[config.mk]
export PLATFORM = ihp-sg13g2
export DESIGN_NAME = fir_tap_delay_line_flat
export DESIGN_NICKNAME = d
export VERILOG_FILES = /design/src/rtl/fir_tap_delay_line_if.sv /design/src/rtl/fir_tap_delay_line.sv /design/src/flat_wrapper.sv
export SDC_FILE = /design/constraint.sdc
export NUM_CORES = 1
export LEC_CHECK = 0
export ABC_CLOCK_PERIOD_IN_PS = 1500
export BUFFER_PORTS_ARGS = -buffer_cell sg13g2_buf_1
export CORE_UTILIZATION = 25
export CTS_CLUSTER_SIZE = 5
export DETAILED_ROUTE_END_ITERATION = 16
export PLACE_DENSITY = 0.57
export SLEW_MARGIN = 15
export SYNTH_ARGS = -nofsm -noshare
export SYNTH_HDL_FRONTEND = slang
export SYNTH_SLANG_ARGS = --single-unit
[constraint.sdc]
create_clock -name clk -period 1.5 [get_ports clk]
set_input_delay 0.075 -clock clk [delete_from_list [all_inputs] [get_ports clk]]
set_output_delay 0.075 -clock clk [all_outputs]
set_load 0.01 [all_outputs]
[src/rtl/fir_tap_delay_line_if.sv]
// Stream bundle for the FIR tap delay line: sample input side and tap-vector output side.
// The slave modport is the delay line itself; master is the source/sink driving it.
interface fir_tap_delay_line_if #(
   parameter int DATA_W   = 12,
   parameter int TAPS     = 4,
   parameter int CHANNELS = 1
);
   localparam int CH_W = (CHANNELS > 1) ? $clog2(CHANNELS) : 1;

   logic                     in_valid;
   logic                     in_ready;
   logic [CH_W-1:0]          in_ch;
   logic signed [DATA_W-1:0] in_data;
   logic                     out_valid;
   logic                     out_ready;
   logic [CH_W-1:0]          out_ch;
   logic [TAPS*DATA_W-1:0]   out_taps;
   logic                     out_primed;
   logic                     err_ch;

   modport master (
      output in_valid, in_ch, in_data, out_ready,
      input  in_ready, out_valid, out_ch, out_taps, out_primed, err_ch
   );

   modport slave (
      input  in_valid, in_ch, in_data, out_ready,
      output in_ready, out_valid, out_ch, out_taps, out_primed, err_ch
   );
endinterface

[src/rtl/fir_tap_delay_line.sv]
// Multi-channel tap delay line: per-channel TAPS-deep sample history, shifted on each
// accepted sample and presented as a full tap vector one cycle later.
module fir_tap_delay_line #(
   parameter int DATA_W   = 12,
   parameter int TAPS     = 4,
   parameter int CHANNELS = 1
) (
   input  logic                       clk,
   input  logic                       rst,
   input  logic                       flush,
   fir_tap_delay_line_if.slave        bus
);
   localparam int CH_W   = (CHANNELS > 1) ? $clog2(CHANNELS) : 1;
   localparam int FILL_W = $clog2(TAPS + 1);
   localparam logic [FILL_W-1:0] TAPS_F   = FILL_W'(TAPS);
   localparam logic [CH_W:0]     CH_LIMIT = (CH_W + 1)'(CHANNELS);

   logic [DATA_W-1:0]      hist [CHANNELS][TAPS];
   logic [FILL_W-1:0]      fill [CHANNELS];

   logic [DATA_W-1:0]      row       [TAPS];
   logic [DATA_W-1:0]      shift_row [TAPS];
   logic [TAPS*DATA_W-1:0] shift_vec;
   logic [FILL_W-1:0]      fill_row;
   logic [FILL_W-1:0]      fill_nxt;
   logic                   accept;
   logic                   ch_ok;

   assign bus.in_ready = !flush && (!bus.out_valid || bus.out_ready);
   assign accept       = bus.in_valid && bus.in_ready;
   assign ch_ok        = {1'b0, bus.in_ch} < CH_LIMIT;

   // Select the addressed channel by compare rather than indexing, so an
   // out-of-range in_ch never reads past the history array.
   always_comb begin
      row      = '{default: '0};
      fill_row = '0;
      for (int c = 0; c < CHANNELS; c++) begin
         if (bus.in_ch == CH_W'(c)) begin
            row      = hist[c];
            fill_row = fill[c];
         end
      end
      shift_row[0] = bus.in_data;
      for (int k = 1; k < TAPS; k++) begin
         shift_row[k] = row[k-1];
      end
      shift_vec = '0;
      for (int k = 0; k < TAPS; k++) begin
         shift_vec[k*DATA_W +: DATA_W] = shift_row[k];
      end
      fill_nxt = (fill_row == TAPS_F) ? fill_row : fill_row + 1'b1;
   end

   always_ff @(posedge clk or negedge rst) begin
      if (!rst) begin
         for (int c = 0; c < CHANNELS; c++) begin
            fill[c] <= '0;
            for (int k = 0; k < TAPS; k++) hist[c][k] <= '0;
         end
         bus.out_valid  <= 1'b0;
         bus.out_ch     <= '0;
         bus.out_taps   <= '0;
         bus.out_primed <= 1'b0;
         bus.err_ch     <= 1'b0;
      end else begin
         bus.err_ch <= 1'b0;
         if (flush) begin
            for (int c = 0; c < CHANNELS; c++) begin
               fill[c] <= '0;
               for (int k = 0; k < TAPS; k++) hist[c][k] <= '0;
            end
            bus.out_valid  <= 1'b0;
            bus.out_ch     <= '0;
            bus.out_taps   <= '0;
            bus.out_primed <= 1'b0;
         end else if (accept && ch_ok) begin
            for (int c = 0; c < CHANNELS; c++) begin
               if (bus.in_ch == CH_W'(c)) begin
                  hist[c] <= shift_row;
                  fill[c] <= fill_nxt;
               end
            end
            bus.out_valid  <= 1'b1;
            bus.out_ch     <= bus.in_ch;
            bus.out_taps   <= shift_vec;
            bus.out_primed <= (fill_nxt == TAPS_F);
         end else begin
            // A dropped bad-channel sample still lets a pending vector be consumed.
            if (accept) bus.err_ch <= 1'b1;
            if (bus.out_ready) bus.out_valid <= 1'b0;
         end
      end
   end
endmodule
[src/flat_wrapper.sv]
// flat-port wrapper written by rule: the top's interface ports become plain ports
module fir_tap_delay_line_flat 
#(
   parameter int DATA_W   = 12,
   parameter int TAPS     = 4,
   parameter int CHANNELS = 1
)
  (clk, rst, flush, bus_in_valid, bus_in_ch, bus_in_data, bus_out_ready, bus_in_ready, bus_out_valid, bus_out_ch, bus_out_taps, bus_out_primed, bus_err_ch);
  fir_tap_delay_line_if #(.DATA_W(DATA_W), .TAPS(TAPS), .CHANNELS(CHANNELS)) bus_i ();
  input  logic clk;
  input  logic rst;
  input  logic flush;
  input wire logic [$bits(bus_i.in_valid)-1:0] bus_in_valid;
  input wire logic [$bits(bus_i.in_ch)-1:0] bus_in_ch;
  input wire logic [$bits(bus_i.in_data)-1:0] bus_in_data;
  input wire logic [$bits(bus_i.out_ready)-1:0] bus_out_ready;
  output wire logic [$bits(bus_i.in_ready)-1:0] bus_in_ready;
  output wire logic [$bits(bus_i.out_valid)-1:0] bus_out_valid;
  output wire logic [$bits(bus_i.out_ch)-1:0] bus_out_ch;
  output wire logic [$bits(bus_i.out_taps)-1:0] bus_out_taps;
  output wire logic [$bits(bus_i.out_primed)-1:0] bus_out_primed;
  output wire logic [$bits(bus_i.err_ch)-1:0] bus_err_ch;
  assign bus_i.in_valid = bus_in_valid;
  assign bus_i.in_ch = bus_in_ch;
  assign bus_i.in_data = bus_in_data;
  assign bus_i.out_ready = bus_out_ready;
  assign bus_in_ready = bus_i.in_ready;
  assign bus_out_valid = bus_i.out_valid;
  assign bus_out_ch = bus_i.out_ch;
  assign bus_out_taps = bus_i.out_taps;
  assign bus_out_primed = bus_i.out_primed;
  assign bus_err_ch = bus_i.err_ch;
  fir_tap_delay_line #(.DATA_W(DATA_W), .TAPS(TAPS), .CHANNELS(CHANNELS)) u_core (.clk(clk), .rst(rst), .flush(flush), .bus(bus_i));
endmodule
[ihp-sg13g2_excerpts/config.mk]
# From ihp-sg13g2/config.mk (excerpt)
# A value set with ?= is a default, which the design's own settings replace.
export DONT_USE_CELLS += \
sg13g2_lgcp_1 \
sg13g2_sighold \
sg13g2_slgcp_1 \
sg13g2_dfrbp_2
export IO_PLACER_V ?= Metal2
export IO_PLACER_H ?= Metal3
export MIN_ROUTING_LAYER    ?= Metal2
export MAX_ROUTING_LAYER    ?= Metal5
[ihp-sg13g2_excerpts/tech.lef]
# From ihp-sg13g2/lef/sg13g2_tech.lef (excerpt)
LAYER Metal1
  TYPE ROUTING ;
  DIRECTION HORIZONTAL ;
  PITCH 0.42 ;
  WIDTH 0.16 ;
END Metal1
LAYER Metal2
  TYPE ROUTING ;
  DIRECTION VERTICAL ;
  PITCH 0.48 ;
  WIDTH 0.20 ;
END Metal2
LAYER Metal3
  TYPE ROUTING ;
  DIRECTION HORIZONTAL ;
  PITCH 0.42 ;
  WIDTH 0.20 ;
END Metal3
LAYER Metal4
  TYPE ROUTING ;
  DIRECTION VERTICAL ;
  PITCH 0.48 ;
  WIDTH 0.20 ;
END Metal4
LAYER Metal5
  TYPE ROUTING ;
  DIRECTION HORIZONTAL ;
  PITCH 0.42 ;
  WIDTH 0.20 ;
END Metal5
# From ihp-sg13g2/lef/sg13g2_stdcell.lef (excerpt)
SITE CoreSite
  CLASS CORE ;
  SIZE 0.48 BY 3.78 ;
END CoreSite
[ihp-sg13g2_excerpts/setRC.tcl]
# From ihp-sg13g2/setRC.tcl (excerpt)
# kohm/um and pF/um, for estimates until the routed wires are extracted.
set_layer_rc -layer Metal2 -resistance 2.53519E-03 -capacitance 1.69121E-04
set_layer_rc -layer Metal3 -resistance 1.54329E-03 -capacitance 1.82832E-04
set_layer_rc -layer Metal4 -resistance 6.31424E-04 -capacitance 1.66454E-04
set_layer_rc -layer Metal5 -resistance 6.84051E-04 -capacitance 8.57431E-05
set_wire_rc -signal -resistance 2.07259E-03 -capacitance 1.73072E-04
set_wire_rc -clock -resistance 2.48603E-03 -capacitance 1.44812E-04
[ihp-sg13g2_excerpts/cells.lib]
/* Excerpt of the cell library that the flow read, with its values unchanged. Cells: for some kinds
   of gate, the type with the most instances after synthesis of the first run. Some cells of the
   worst setup path after synthesis of the first run are included. Some of that path's arcs have
   their delay table, with only the index points near the path's slews and loads. Further tables are
   examples, with their first few index points only. Everything else is left out. */
/* ihp-sg13g2/lib/sg13g2_stdcell_typ_1p20V_25C.lib */
library (sg13g2_stdcell_typ_1p20V_25C) {
  delay_model : table_lookup;
  capacitive_load_unit (1,pf);
  leakage_power_unit : "1pW";
  time_unit : "1ns";
  voltage_unit : "1V";
  nom_temperature : 25;
  nom_voltage : 1.2;
  operating_conditions (sg13g2_stdcell_typ_1p20V_25C) {
    process : 1;
    temperature : 25;
    voltage : 1.2;
  }
  power_lut_template (POWER_7x7ds1) {
    variable_1 : input_transition_time;
    variable_2 : total_output_net_capacitance;
  }
  lu_table_template (TIMING_DELAY_7x7ds1) {
    variable_1 : input_net_transition;
    variable_2 : total_output_net_capacitance;
  }
  power_lut_template (passive_POWER_7x1ds1) {
    variable_1 : input_transition_time;
  }
  cell (sg13g2_buf_16) {
    area : 45.36;
    pin (X) {
      direction : "output";
      function : "A";
      timing () {
        related_pin : "A";
        timing_sense : positive_unate;
        timing_type : combinational;
        cell_fall (TIMING_DELAY_7x7ds1) {
          index_1 ("0.0186, 0.0966");
          index_2 ("0.001, 0.3744");
          values ( \
            "0.0631229, 0.12956", \
            "0.100157, 0.167888" \
          );
        }
      }
    }
    pin (A) {
      direction : "input";
      capacitance : 0.0170499;
    }
  }
  cell (sg13g2_dfrbpq_1) {
    area : 48.9888;
    cell_leakage_power : 510.516;
    pin (Q) {
      direction : "output";
      function : "IQ";
      timing () {
        related_pin : "CLK";
        timing_sense : non_unate;
        timing_type : rising_edge;
        cell_rise (TIMING_DELAY_7x7ds1) {
          index_1 ("0.0186, 0.0966");
          index_2 ("0.001, 0.0234");
          values ( \
            "0.156312, 0.221556", \
            "0.193883, 0.259702" \
          );
        }
      }
    }
    pin (CLK) {
      direction : "input";
      capacitance : 0.00276968;
      internal_power () {
        rise_power (passive_POWER_7x1ds1) {
          index_1 ("0.0186, 0.0966, 0.174");
          values ( \
            "0.0110468, 0.0106605, 0.0106869" \
          );
        }
      }
    }
    pin (D) {
      direction : "input";
      capacitance : 0.00141962;
    }
    pin (RESET_B) {
      direction : "input";
      capacitance : 0.00508666;
    }
    ff (IQ,IQN) {
      clear : "RESET_B'";
      clocked_on : "CLK";
      next_state : "D";
    }
  }
  cell (sg13g2_nand2_1) {
    area : 7.2576;
    cell_leakage_power : 81.2456;
    pin (Y) {
      direction : "output";
      function : "!(A*B)";
      internal_power () {
        related_pin : "B";
        rise_power (POWER_7x7ds1) {
          index_1 ("0.0186, 0.0966, 0.174");
          index_2 ("0.001, 0.0234");
          values ( \
            "0.00191815, 0.00206323", \
            "0.00176814, 0.00192937", \
            "0.00188254, 0.00186873" \
          );
        }
      }
    }
    pin (A) {
      direction : "input";
      capacitance : 0.00288593;
    }
    pin (B) {
      direction : "input";
      capacitance : 0.00297812;
    }
  }
  cell (sg13g2_nand2b_2) {
    area : 14.5152;
    pin (Y) {
      direction : "output";
      function : "!(!A_N*B)";
      timing () {
        related_pin : "B";
        timing_sense : negative_unate;
        timing_type : combinational;
        cell_fall (TIMING_DELAY_7x7ds1) {
          index_1 ("0.0186, 0.0966, 0.174");
          index_2 ("0.001, 0.0468");
          values ( \
            "0.0274965, 0.129096", \
            "0.0485484, 0.170376", \
            "0.0602434, 0.206255" \
          );
        }
      }
    }
    pin (A_N) {
      direction : "input";
      capacitance : 0.00219968;
    }
    pin (B) {
      direction : "input";
      capacitance : 0.00561566;
    }
  }
  cell (sg13g2_o21ai_1) {
    area : 9.072;
    cell_leakage_power : 126.64;
    pin (Y) {
      direction : "output";
      function : "!((A1+A2)*B1)";
      timing () {
        related_pin : "A1";
        timing_sense : negative_unate;
        timing_type : combinational;
        cell_rise (TIMING_DELAY_7x7ds1) {
          index_1 ("0.0186, 0.0966, 0.174");
          index_2 ("0.001, 0.0234");
          values ( \
            "0.0668415, 0.223627", \
            "0.0953483, 0.256032", \
            "0.113884, 0.283765" \
          );
        }
      }
    }
    pin (A1) {
      direction : "input";
      capacitance : 0.00337155;
    }
    pin (A2) {
      direction : "input";
      capacitance : 0.0033406;
    }
    pin (B1) {
      direction : "input";
      capacitance : 0.00320963;
    }
  }
}
# ---- The excerpt's cells in the synthesized netlist of the first run
# cell_type count area_um2
set synth_cells_by_type {}
lappend synth_cells_by_type {nand2_1 100 725.8}
lappend synth_cells_by_type {dfrbpq_1 55 2694.4}
lappend synth_cells_by_type {o21ai_1 50 453.6}
lappend synth_cells_by_type {buf_16 5 226.8}
lappend synth_cells_by_type {nand2b_2 1 14.5}
lappend synth_cells_by_type {{types not in the excerpt (17)} 31 375.5}
lappend synth_cells_by_type {total 242 4490.6}

# ---- Slew, load and delay along the worst setup path after synthesis of the first run
# OpenSTA, ideal clock, no wires.
dict set report synth_launch {
  path_type {register to register}
  launch_clock_arrival_ns 0.0000
}
# cell_type arc edge_in_out in_slew_ns load_pF arc_delay_ns
set synth_arcs {}
lappend synth_arcs {dfrbpq_1 {CLK to Q} {rise to rise} 0.0000 0.0157 0.1901}
lappend synth_arcs {nand2b_2 {B to Y} {rise to fall} 0.0736 0.0198 0.0900}
lappend synth_arcs {and3_1 {B to X} {fall to fall} 0.0782 0.0084 0.1132}
lappend synth_arcs {buf_8 {A to X} {fall to fall} 0.0386 0.0589 0.0930}
lappend synth_arcs {buf_16 {A to X} {fall to fall} 0.0379 0.0842 0.0872}
lappend synth_arcs {buf_16 {A to X} {fall to fall} 0.0321 0.0328 0.0752}
lappend synth_arcs {o21ai_1 {A1 to Y} {fall to rise} 0.0226 0.0014 0.0712}
dict set report synth_capture {
  arrival_time_ns 0.7198
  required_ns 1.3726
  slack_ns 0.6528
}

==> results.json, run 1 <==
{
  "io_pins": 71,
  "rows": 35,
  "drv_slew": 0,
  "peakVddDrop_uv": 2740,
  "port_buffers": 70,
  "route.detailed.drc": 0,
  "crit_top_cell": "buf_1",
  "period_needed_ns": 1.31,
  "hold_class": "in2reg",
  "place_ws_ns": 0.324,
  "grt_pass1_vias": 2048,
  "coreArea_sq_um": 17700,
  "antennaDiodeCount": 0,
  "fillerInstances": 1210,
  "rrSetupSlack_ns": 0.38,
  "crit_chain": "dlygate4sd3_1, buf_1, nor2b_2, and3_1, buf_2, buf_1, buf_1, o21ai_1",
  "area_growth_pct": 16.3,
  "die_y_microns": 169,
  "grtUsageTotal": 0.0416,
  "n_tap_cell": 0,
  "drtPass1Iterations": 4,
  "yosysUniqueCellTypes": 22,
  "worstMarginPinSlew_ns": 0.236,
  "fin_crit_sh": 0.872,
  "cts_buffers": 9,
  "synth_cells": 242,
  "p_int_mw": 2.30,
  "syn_area_per_cell_sq_um": 18.6,
  "start_kind": "input port",
  "avgViaCountPerCell": 5.34,
  "path_clk_slew_ns": 0.05,
  "cts.sinks": 55,
  "drtIter0Drc": 83,
  "die-area_sq_um": 28600,
  "seq_power_share": 0.755,
  "fin_util": 0.296,
  "ys_seq_elements": 55,
  "power.switching_uw": 390,
  "pwr-share-clk": 0.191,
  "root_buffer": "buf_4",
  "grt_overflow": 0,
  "netlist_area_sq_um": 4490,
  "wire_per_inst_microns": 23.6,
  "outcome": "finished clean",
  "finalPower_mw": 2.69,
  "ctsLongestPathBuffers": 2,
  "cp_data_required_time_ns": 1.62,
  "cts.repair.resized": 0,
  "ys_top_cells_by_area": "dfrbpq_1 60%, nand2_1 16%, o21ai_1 10%",
  "yosys.area.top_type_share": 0.600,
  "worstPathArrival_ns": 1.42,
  "htreeDepth": 3,
  "synth-warning-count": 1,
  "slew_headroom": 0.906,
  "synth_flop_cell": "dfrbpq_1",
  "p_comb_frac": 0.054,
  "dp_hpwl_microns": 6700,
  "nets": 375,
  "start_util": 0.254,
  "grt_pass1_wl_microns": 13100,
  "setup_tns_ns": 0,
  "worstPathMaxFanout": 8,
  "setup_slack_ns": 0.192,
  "max_cap_violations": 0,
  "yosysTopAreaCell": "dfrbpq_1",
  "finalClockSkew_ns": 0.00533,
  "hold_ws_ns": 0.0481,
  "clk-insertion-delay-late_ns": 0.24,
  "die_x_microns": 169,
  "end_kind": "register",
  "drive_above_1_share": 0.0421,
  "place_congestion": 0.504,
  "vias": 1901,
  "slowest_delay_ns": 0.35,
  "setup_viol": 0,
  "max_freq_mhz": 765,
  "power.leakage_nw": 792,
  "antenna_found_initial": 0,
  "wl_microns": 8390,
  "syn-num-nets": 260,
  "power.density_nw_per_um2": 515,
  "ant_nets": 0,
  "grt_max_degree": 9,
  "finalHoldViolations": 0,
  "drv_fanout": 0,
  "synth.most_common_cell": "nand2_1",
  "crit_type": "in2reg",
  "ys_seq_area_frac": 0.600,
  "rsz0062_at_grt": "no",
  "swShare": 0.145,
  "worst_path_max_delay_cell": "dlygate4sd3_1",
  "cts_tree": "built",
  "synthTopCellsByCount": "100 x nand2_1, 55 x dfrbpq_1, 50 x o21ai_1"
}
==> power by group through the flow <==
| stage | combinational [mW] | sequential (mW) | clock, mW |
|---|---|---|---|
| 2_1_floorplan | 0.0811 | 2.06 | 0 |
| 3_3_place_gp | 0.126 | 2.06 | 0 |
| 3_5_place_dp | 0.127 | 2.06 | 0 |
| 4_1_cts | 0.149 | 2.03 | 0.542 |
| 5_1_grt | 0.164 | 2.03 | 0.600 |
| 6_report | 0.146 | 2.03 | 0.514 |
==> cell type report <==
type                       instances  area, sq um  share of cell area
clock inverter                     1         5.44             0.00104
sequential                        55         2690               0.516
clock buffer                       9          131              0.0250
multi-input combinational        169         1380               0.264
inverter                           2         12.7             0.00243
timing repair buffer             120         1000               0.192
==> cells in the final DEF, fill, tap and decap left out, drive strengths merged, types with 3 or more instances in the layout <==
cell / netlist / routed
inv: 2 / 3
dlygate4sd3: 0 / 14
dfrbpq: 55 / 55
nand2: 100 / 100
nor2: 3 / 3
buf: 16 / 115
o21ai: 50 / 50
a21oi: 3 / 3
==> registers in the layout (all words and copies together) (netlist names) <==
signal,flops
u_core.bus.out_taps,48
u_core.fill,3
u_core.bus.err_ch,1
u_core.bus.out_primed,1
u_core.bus.out_ch,1
u_core.bus.out_valid,1
==> through the flow <==
step                      area [sq um]  cells
final                             5220    356
after global routing              5220    356
after CTS                         5220    356
after detailed placement          4860    332
after global placement            4860    332
after floorplan                   4490    242
==> critical path, delay by kind of cell <==
kind	cells	cell delay (ns)
simple gates	2	0.41
buf+inv	5	0.87
compound gates	1	0.07
==> metal layers <==
| layer | track usage | vias to the layer above | wire, microns |
|---|---|---|---|
| Metal5 | 0 | - | 0 |
| Metal4 | 0 | 0 | 42 |
| Metal3 | 0.0696 | 12 | 3900 |
| Metal2 | 0.100 | 823 | 4440 |
| Metal1 | - | 1066 | - |
==> path summary, 6_finish.rpt <==
path	startpoint	end	depth (start not counted)
max	bus_in_valid	u_core.bus.out_taps[36]	8
min	flush	u_core.fill[0]	2
max reg2reg	u_core.bus.out_valid	u_core.bus.out_taps[36]	6
min reg2reg	u_core.bus.out_ch	u_core.bus.out_ch	1
max in group asynchronous	rst	u_core.bus.out_taps[0]	3
min in group asynchronous	rst	u_core.bus.out_taps[42]	1
==> what timing repair did <==
item | in CTS | in global routing
endpoints found under the hold margin | 13 | 0
setup buffers | 0 | 0
hold buffers | 14 | 0
==> cells by family (layout without fill, tap and decap cells) <==
kind of cell              Yosys count  in the layout  synth area share
and+or+nand+nor                   113            113             0.191
xor gates and xnor gates            2              2           0.00646
AOI/OAI and AO/OA                  54             54             0.109
DFF                                55             55             0.600
buffers and inverters              18            132            0.0933
No activity file was read; power rests on OpenSTA's default activity.
==> run 2: changes to the inputs <==
--- a/config.mk
+++ b/config.mk
@@ -11,6 +11,7 @@
 export CTS_CLUSTER_SIZE = 5
 export DETAILED_ROUTE_END_ITERATION = 16
 export PLACE_DENSITY = 0.57
+export REMOVE_ABC_BUFFERS = 1
 export SLEW_MARGIN = 15
 export SYNTH_ARGS = -nofsm -noshare
 export SYNTH_HDL_FRONTEND = slang
==> results.json, run 2 (synthesis gave the netlist of run 1 again) <==
{
  "outcome": "finished clean",
  "end_kind": "register",
  "peakVddDrop_uv": 5800,
  "fin_cells": 352,
  "layout_commonest_cell": "nand2_1",
  "rrSetupSlack_ns": 0.37,
  "coreArea_sq_um": 17700,
  "wl_microns": 8170,
  "max_freq_mhz": 765,
  "n_tap_cell": 0,
  "htreeDepth": 3,
  "die_x_microns": 169,
  "drive_above_1_share": 0.0511,
  "fillerInstances": 1202,
  "route.detailed.drc": 0,
  "slowest_delay_ns": 0.34,
  "cts_buffers": 9,
  "worstPathArrival_ns": 1.41,
  "wire_per_inst_microns": 23.2,
  "period_needed_ns": 1.31,
  "ctsLongestPathBuffers": 2,
  "multi_input_area_sq_um": 1380,
  "cts.sinks": 55,
  "avgViaCountPerCell": 5.40,
  "drv_fanout": 0,
  "stdcell_area_sq_um": 5210,
  "cts_tree": "built",
  "worstPathMaxFanout": 8,
  "hold_class": "in2reg",
  "antennaDiodeCount": 0,
  "clk-insertion-delay-late_ns": 0.23,
  "grt_pass1_wl_microns": 12700,
  "path_clk_slew_ns": 0.05,
  "seq_area_sq_um": 2690,
  "drtIter0Drc": 43,
  "die_y_microns": 169,
  "grt_overflow": 0,
  "setup_viol": 0,
  "cp_data_required_time_ns": 1.60,
  "largest_reg_flops": 48,
  "io_pins": 71,
  "finalHoldViolations": 0,
  "start_util": 0.254,
  "timing.rr.start": "u_core.bus.out_valid",
  "placed_area_sq_um": 4850,
  "root_buffer": "buf_4",
  "layout_common_cells": "100 x nand2_1, 96 x buf_1, 55 x dfrbpq_1",
  "worstHoldStart": "flush",
  "grt_max_degree": 9,
  "worst_path_max_delay_cell": "dlygate4sd3_1",
  "place_congestion": 0.503,
  "vias": 1900,
  "die-area_sq_um": 28600,
  "setup_tns_ns": 0,
  "cts.repair.resized": 0,
  "drv_slew": 0,
  "r2r_end": "u_core.bus.out_taps[20]",
  "nets": 371,
  "crit_type": "in2reg",
  "grt_pass1_vias": 1996,
  "holdPathStages": 2,
  "crit_top_cell": "buf_1",
  "power.leakage_nw": 794,
  "fin_crit_sh": 0.872,
  "slew_headroom": 0.906,
  "min_to": "u_core.fill[0]",
  "area_growth_pct": 16.1,
  "reg.largest.list": "u_core.bus.out_taps (48), u_core.fill (3)",
  "hold_ws_ns": 0.0637,
  "port_buffers": 70,
  "placedCellCount": 328,
  "worstMarginPinSlew_ns": 0.236,
  "drtPass1Iterations": 4,
  "rows": 35,
  "finalClockSkew_ns": 0.00707,
  "ant_nets": 0,
  "max_cap_violations": 0,
  "dp_hpwl_microns": 6390,
  "antenna_found_initial": 0,
  "crit_chain": "dlygate4sd3_1, buf_1, nor2b_2, and3_1, buf_1, buf_1, nand2_1, o21ai_1",
  "rsz0062_at_grt": "no",
  "start_kind": "input port",
  "reg2regPathDepth": 6,
  "power.density_nw_per_um2": 517,
  "grtUsageTotal": 0.0396,
  "fin_util": 0.295,
  "top_register": "u_core.bus.out_taps"
}
[run 2: area by class of cell]
class                      instances  share of cell area
sequential                        55               0.517
multi-input combinational        169               0.264
timing repair buffer             116               0.191
clock buffer                       9              0.0251
inverter                           2             0.00244
clock inverter                     1             0.00104
[run 2: metal layers]
metal,share of wire,track usage,vias to the layer above,routed length [microns]
Metal5,0,0,-,0
Metal4,0.0023,0,0,19
Metal3,0.48,0.0674,9,3910
Metal2,0.52,0.0934,839,4230
Metal1,-,-,1052,-
[run 2: power by group]
part	internal [mW]	total [mW]	switching, mW
sequential	2.01	2.03	0.0144
clock	0.223	0.521	0.297
combinational	0.0623	0.147	0.0842
[run 2: repair_timing]
| item | 4_1_cts | 5_1_grt |
|---|---|---|
| hold buffers | 12 | 2 |
| endpoints found under the hold margin | 12 | 2 |
| endpoints found under the setup margin | 0 | 0 |
| setup buffers | 0 | 0 |
[run 2: worst max path at each step]
stage | start | cells past startpoint | endpoint | slack (ns)
global placement | bus_in_valid | 8 | u_core.bus.out_taps[41] | 0.34
detailed placement | bus_in_valid | 7 | u_core.bus.out_taps[20] | 0.31
CTS | bus_in_valid | 8 | u_core.bus.out_taps[20] | 0.18
finish | bus_in_valid | 8 | u_core.bus.out_taps[20] | 0.19
global route | bus_in_valid | 9 | u_core.bus.out_taps[41] | 0.08
floorplan | flush | 4 | u_core.bus.out_taps[0] | -0.24
[run 2: per-stage QoR]
stage	total power [mW]	worst slack (ns)
after floorplan	2.10	-0.244
after global placement	2.18	0.336
final	2.69	0.192
after global routing	2.79	0.0766
after CTS	2.72	0.180
after detailed placement	2.18	0.305
[run 2: critical path, delay by kind of cell]
kind,cells,cell delay (ns)
buf+inv,4,0.79
simple gates,3,0.49
compound gates,1,0.05
==> run 3: changes to the inputs <==
--- a/config.mk
+++ b/config.mk
@@ -7,10 +7,12 @@
 export LEC_CHECK = 0
 export ABC_CLOCK_PERIOD_IN_PS = 1500
 export BUFFER_PORTS_ARGS = -buffer_cell sg13g2_buf_1
+export CELL_PAD_IN_SITES_DETAIL_PLACEMENT = 0
+export CELL_PAD_IN_SITES_GLOBAL_PLACEMENT = 2
 export CORE_UTILIZATION = 25
 export CTS_CLUSTER_SIZE = 5
 export DETAILED_ROUTE_END_ITERATION = 16
-export PLACE_DENSITY = 0.57
+export PLACE_DENSITY = 0.75
 export REMOVE_ABC_BUFFERS = 1
 export SLEW_MARGIN = 15
 export SYNTH_ARGS = -nofsm -noshare
==> results.json, run 3 (synthesis gave the netlist of run 1 again) <==
{
  "p_comb_frac": 0.056,
  "r2r_end": "u_core.bus.out_taps[27]",
  "die_y_microns": 169,
  "start_kind": "input port",
  "drv_fanout": 0,
  "cp.depth": 9,
  "nets": 372,
  "htreeDepth": 3,
  "rsz0062_at_grt": "no",
  "wire_per_inst_microns": 24.5,
  "critPathTopFamily": "buffers and inverters",
  "setup_viol": 0,
  "cp_data_required_time_ns": 1.61,
  "end_kind": "register",
  "power.leakage_nw": 790,
  "p_int_mw": 2.30,
  "n_tap_cell": 0,
  "path_clk_slew_ns": 0.05,
  "die-area_sq_um": 28600,
  "vias": 1902,
  "worstPathMaxFanout": 8,
  "reg2regPathDepth": 7,
  "wl_microns": 8630,
  "pwr-share-clk": 0.197,
  "slowest_delay_ns": 0.34,
  "max_cap_violations": 0,
  "grt_max_degree": 9,
  "grt_pass1_wl_microns": 13500,
  "setup_tns_ns": 0,
  "multi_input_area_sq_um": 1380,
  "fin_crit_sh": 0.837,
  "port_buffers": 70,
  "antenna_found_initial": 0,
  "fillerInstances": 1215,
  "grt_pass1_vias": 2069,
  "finalHoldViolations": 0,
  "avgViaCountPerCell": 5.39,
  "cts_hold_buf": 14,
  "hold_class": "in2reg",
  "cts_buffers": 9,
  "rows": 35,
  "cts.sinks": 55,
  "grtUsageTotal": 0.0428,
  "swShare": 0.151,
  "fin_util": 0.297,
  "finalPower_mw": 2.71,
  "drtPass1Iterations": 3,
  "io_pins": 71,
  "die_x_microns": 169,
  "holdPathStages": 2,
  "placed_area_sq_um": 4880,
  "crit_type": "in2reg",
  "worstPathArrival_ns": 1.36,
  "worstMarginPinSlew_ns": 0.260,
  "max_freq_mhz": 796,
  "ant_nets": 0,
  "area_growth_pct": 16.7,
  "crit_end": "u_core.bus.out_taps[27]",
  "cts_setup_buffers": 0,
  "ctsLongestPathBuffers": 2,
  "cts_tree": "built",
  "largest_reg_flops": 48,
  "cp_num_buf_inv": 5,
  "dp_hpwl_microns": 6840,
  "power.switching_uw": 410,
  "coreArea_sq_um": 17700,
  "root_buffer": "buf_4",
  "outcome": "finished clean",
  "power.density_nw_per_um2": 517,
  "seq_power_share": 0.747,
  "route.detailed.drc": 0,
  "rrSetupSlack_ns": 0.43,
  "worstHoldStart": "flush",
  "clk-insertion-delay-late_ns": 0.24,
  "antennaDiodeCount": 0,
  "period_needed_ns": 1.26,
  "reg.largest.list": "u_core.bus.out_taps (48), u_core.fill (3)",
  "layout_common_cells": "100 x nand2_1, 94 x buf_1, 55 x dfrbpq_1",
  "start_util": 0.254,
  "layout_commonest_cell": "nand2_1",
  "drive_above_1_share": 0.0595,
  "peakVddDrop_uv": 15300,
  "crit_chain": "dlygate4sd3_1, buf_1, nor2b_2, and3_1, buf_2, buf_2, buf_1, nand2_1, o21ai_1",
  "crit_start": "bus_in_valid",
  "hold_ws_ns": 0.0539,
  "drtIter0Drc": 37,
  "worst_path_max_delay_cell": "dlygate4sd3_1",
  "top_register": "u_core.bus.out_taps",
  "timing.rr.start": "u_core.bus.out_valid",
  "slew_headroom": 0.896,
  "grt_overflow": 0,
  "place_congestion": 0.503,
  "finalClockSkew_ns": 0.00605,
  "drv_slew": 0,
  "seq_area_sq_um": 2690,
  "stdcell_area_sq_um": 5240,
  "cts.repair.resized": 0
}
[run 3: changes by cell type in the layout (fill, tap and decap cells not counted)]
cell / previous run / this run
buf_1: 96 / 94
buf_2: 5 / 7
buf_8: 1 / 2
[run 3: area by class of cell]
cell class,count,share of cell area
clock buffers,9,0.0249
inverters,2,0.00242
repair buffers,117,0.195
flip-flops and latches,55,0.514
multi-input cells,169,0.263
clock inverters,1,0.00104
[run 3: stage by stage]
stage,std cells,setup WS (ns)
6_report,353,0.244
5_1_grt,353,0.148
4_1_cts,353,0.228
3_5_place_dp,329,0.343
3_3_place_gp,329,0.387
2_1_floorplan,226,-0.244
[run 3: metal layers]
layer | up-vias | routed length [microns] | GRT usage
Metal3 | 2 | 4300 | 0.0771
Metal1 | 1053 | - | -
Metal2 | 847 | 4320 | 0.0958
Metal5 | - | 0 | 0
Metal4 | 0 | 13 | 0
[run 3: power groups by stage]
stage | registers, mW | clock network (mW) | logic, mW
5_1_grt | 2.03 | 0.610 | 0.172
3_3_place_gp | 2.06 | 0 | 0.133
2_1_floorplan | 2.06 | 0 | 0.0437
6_report | 2.03 | 0.533 | 0.152
3_5_place_dp | 2.06 | 0 | 0.134
4_1_cts | 2.02 | 0.563 | 0.156
[run 3: worst min path at each step]
stage	slack, ns	to
after floorplan	0.13	u_core.fill[0]
after CTS	0.04	u_core.fill[1]
after detailed placement	0.24	u_core.bus.out_taps[3]
after global routing	0.05	u_core.fill[1]
after global placement	0.23	u_core.bus.out_taps[0]
final	0.05	u_core.fill[0]
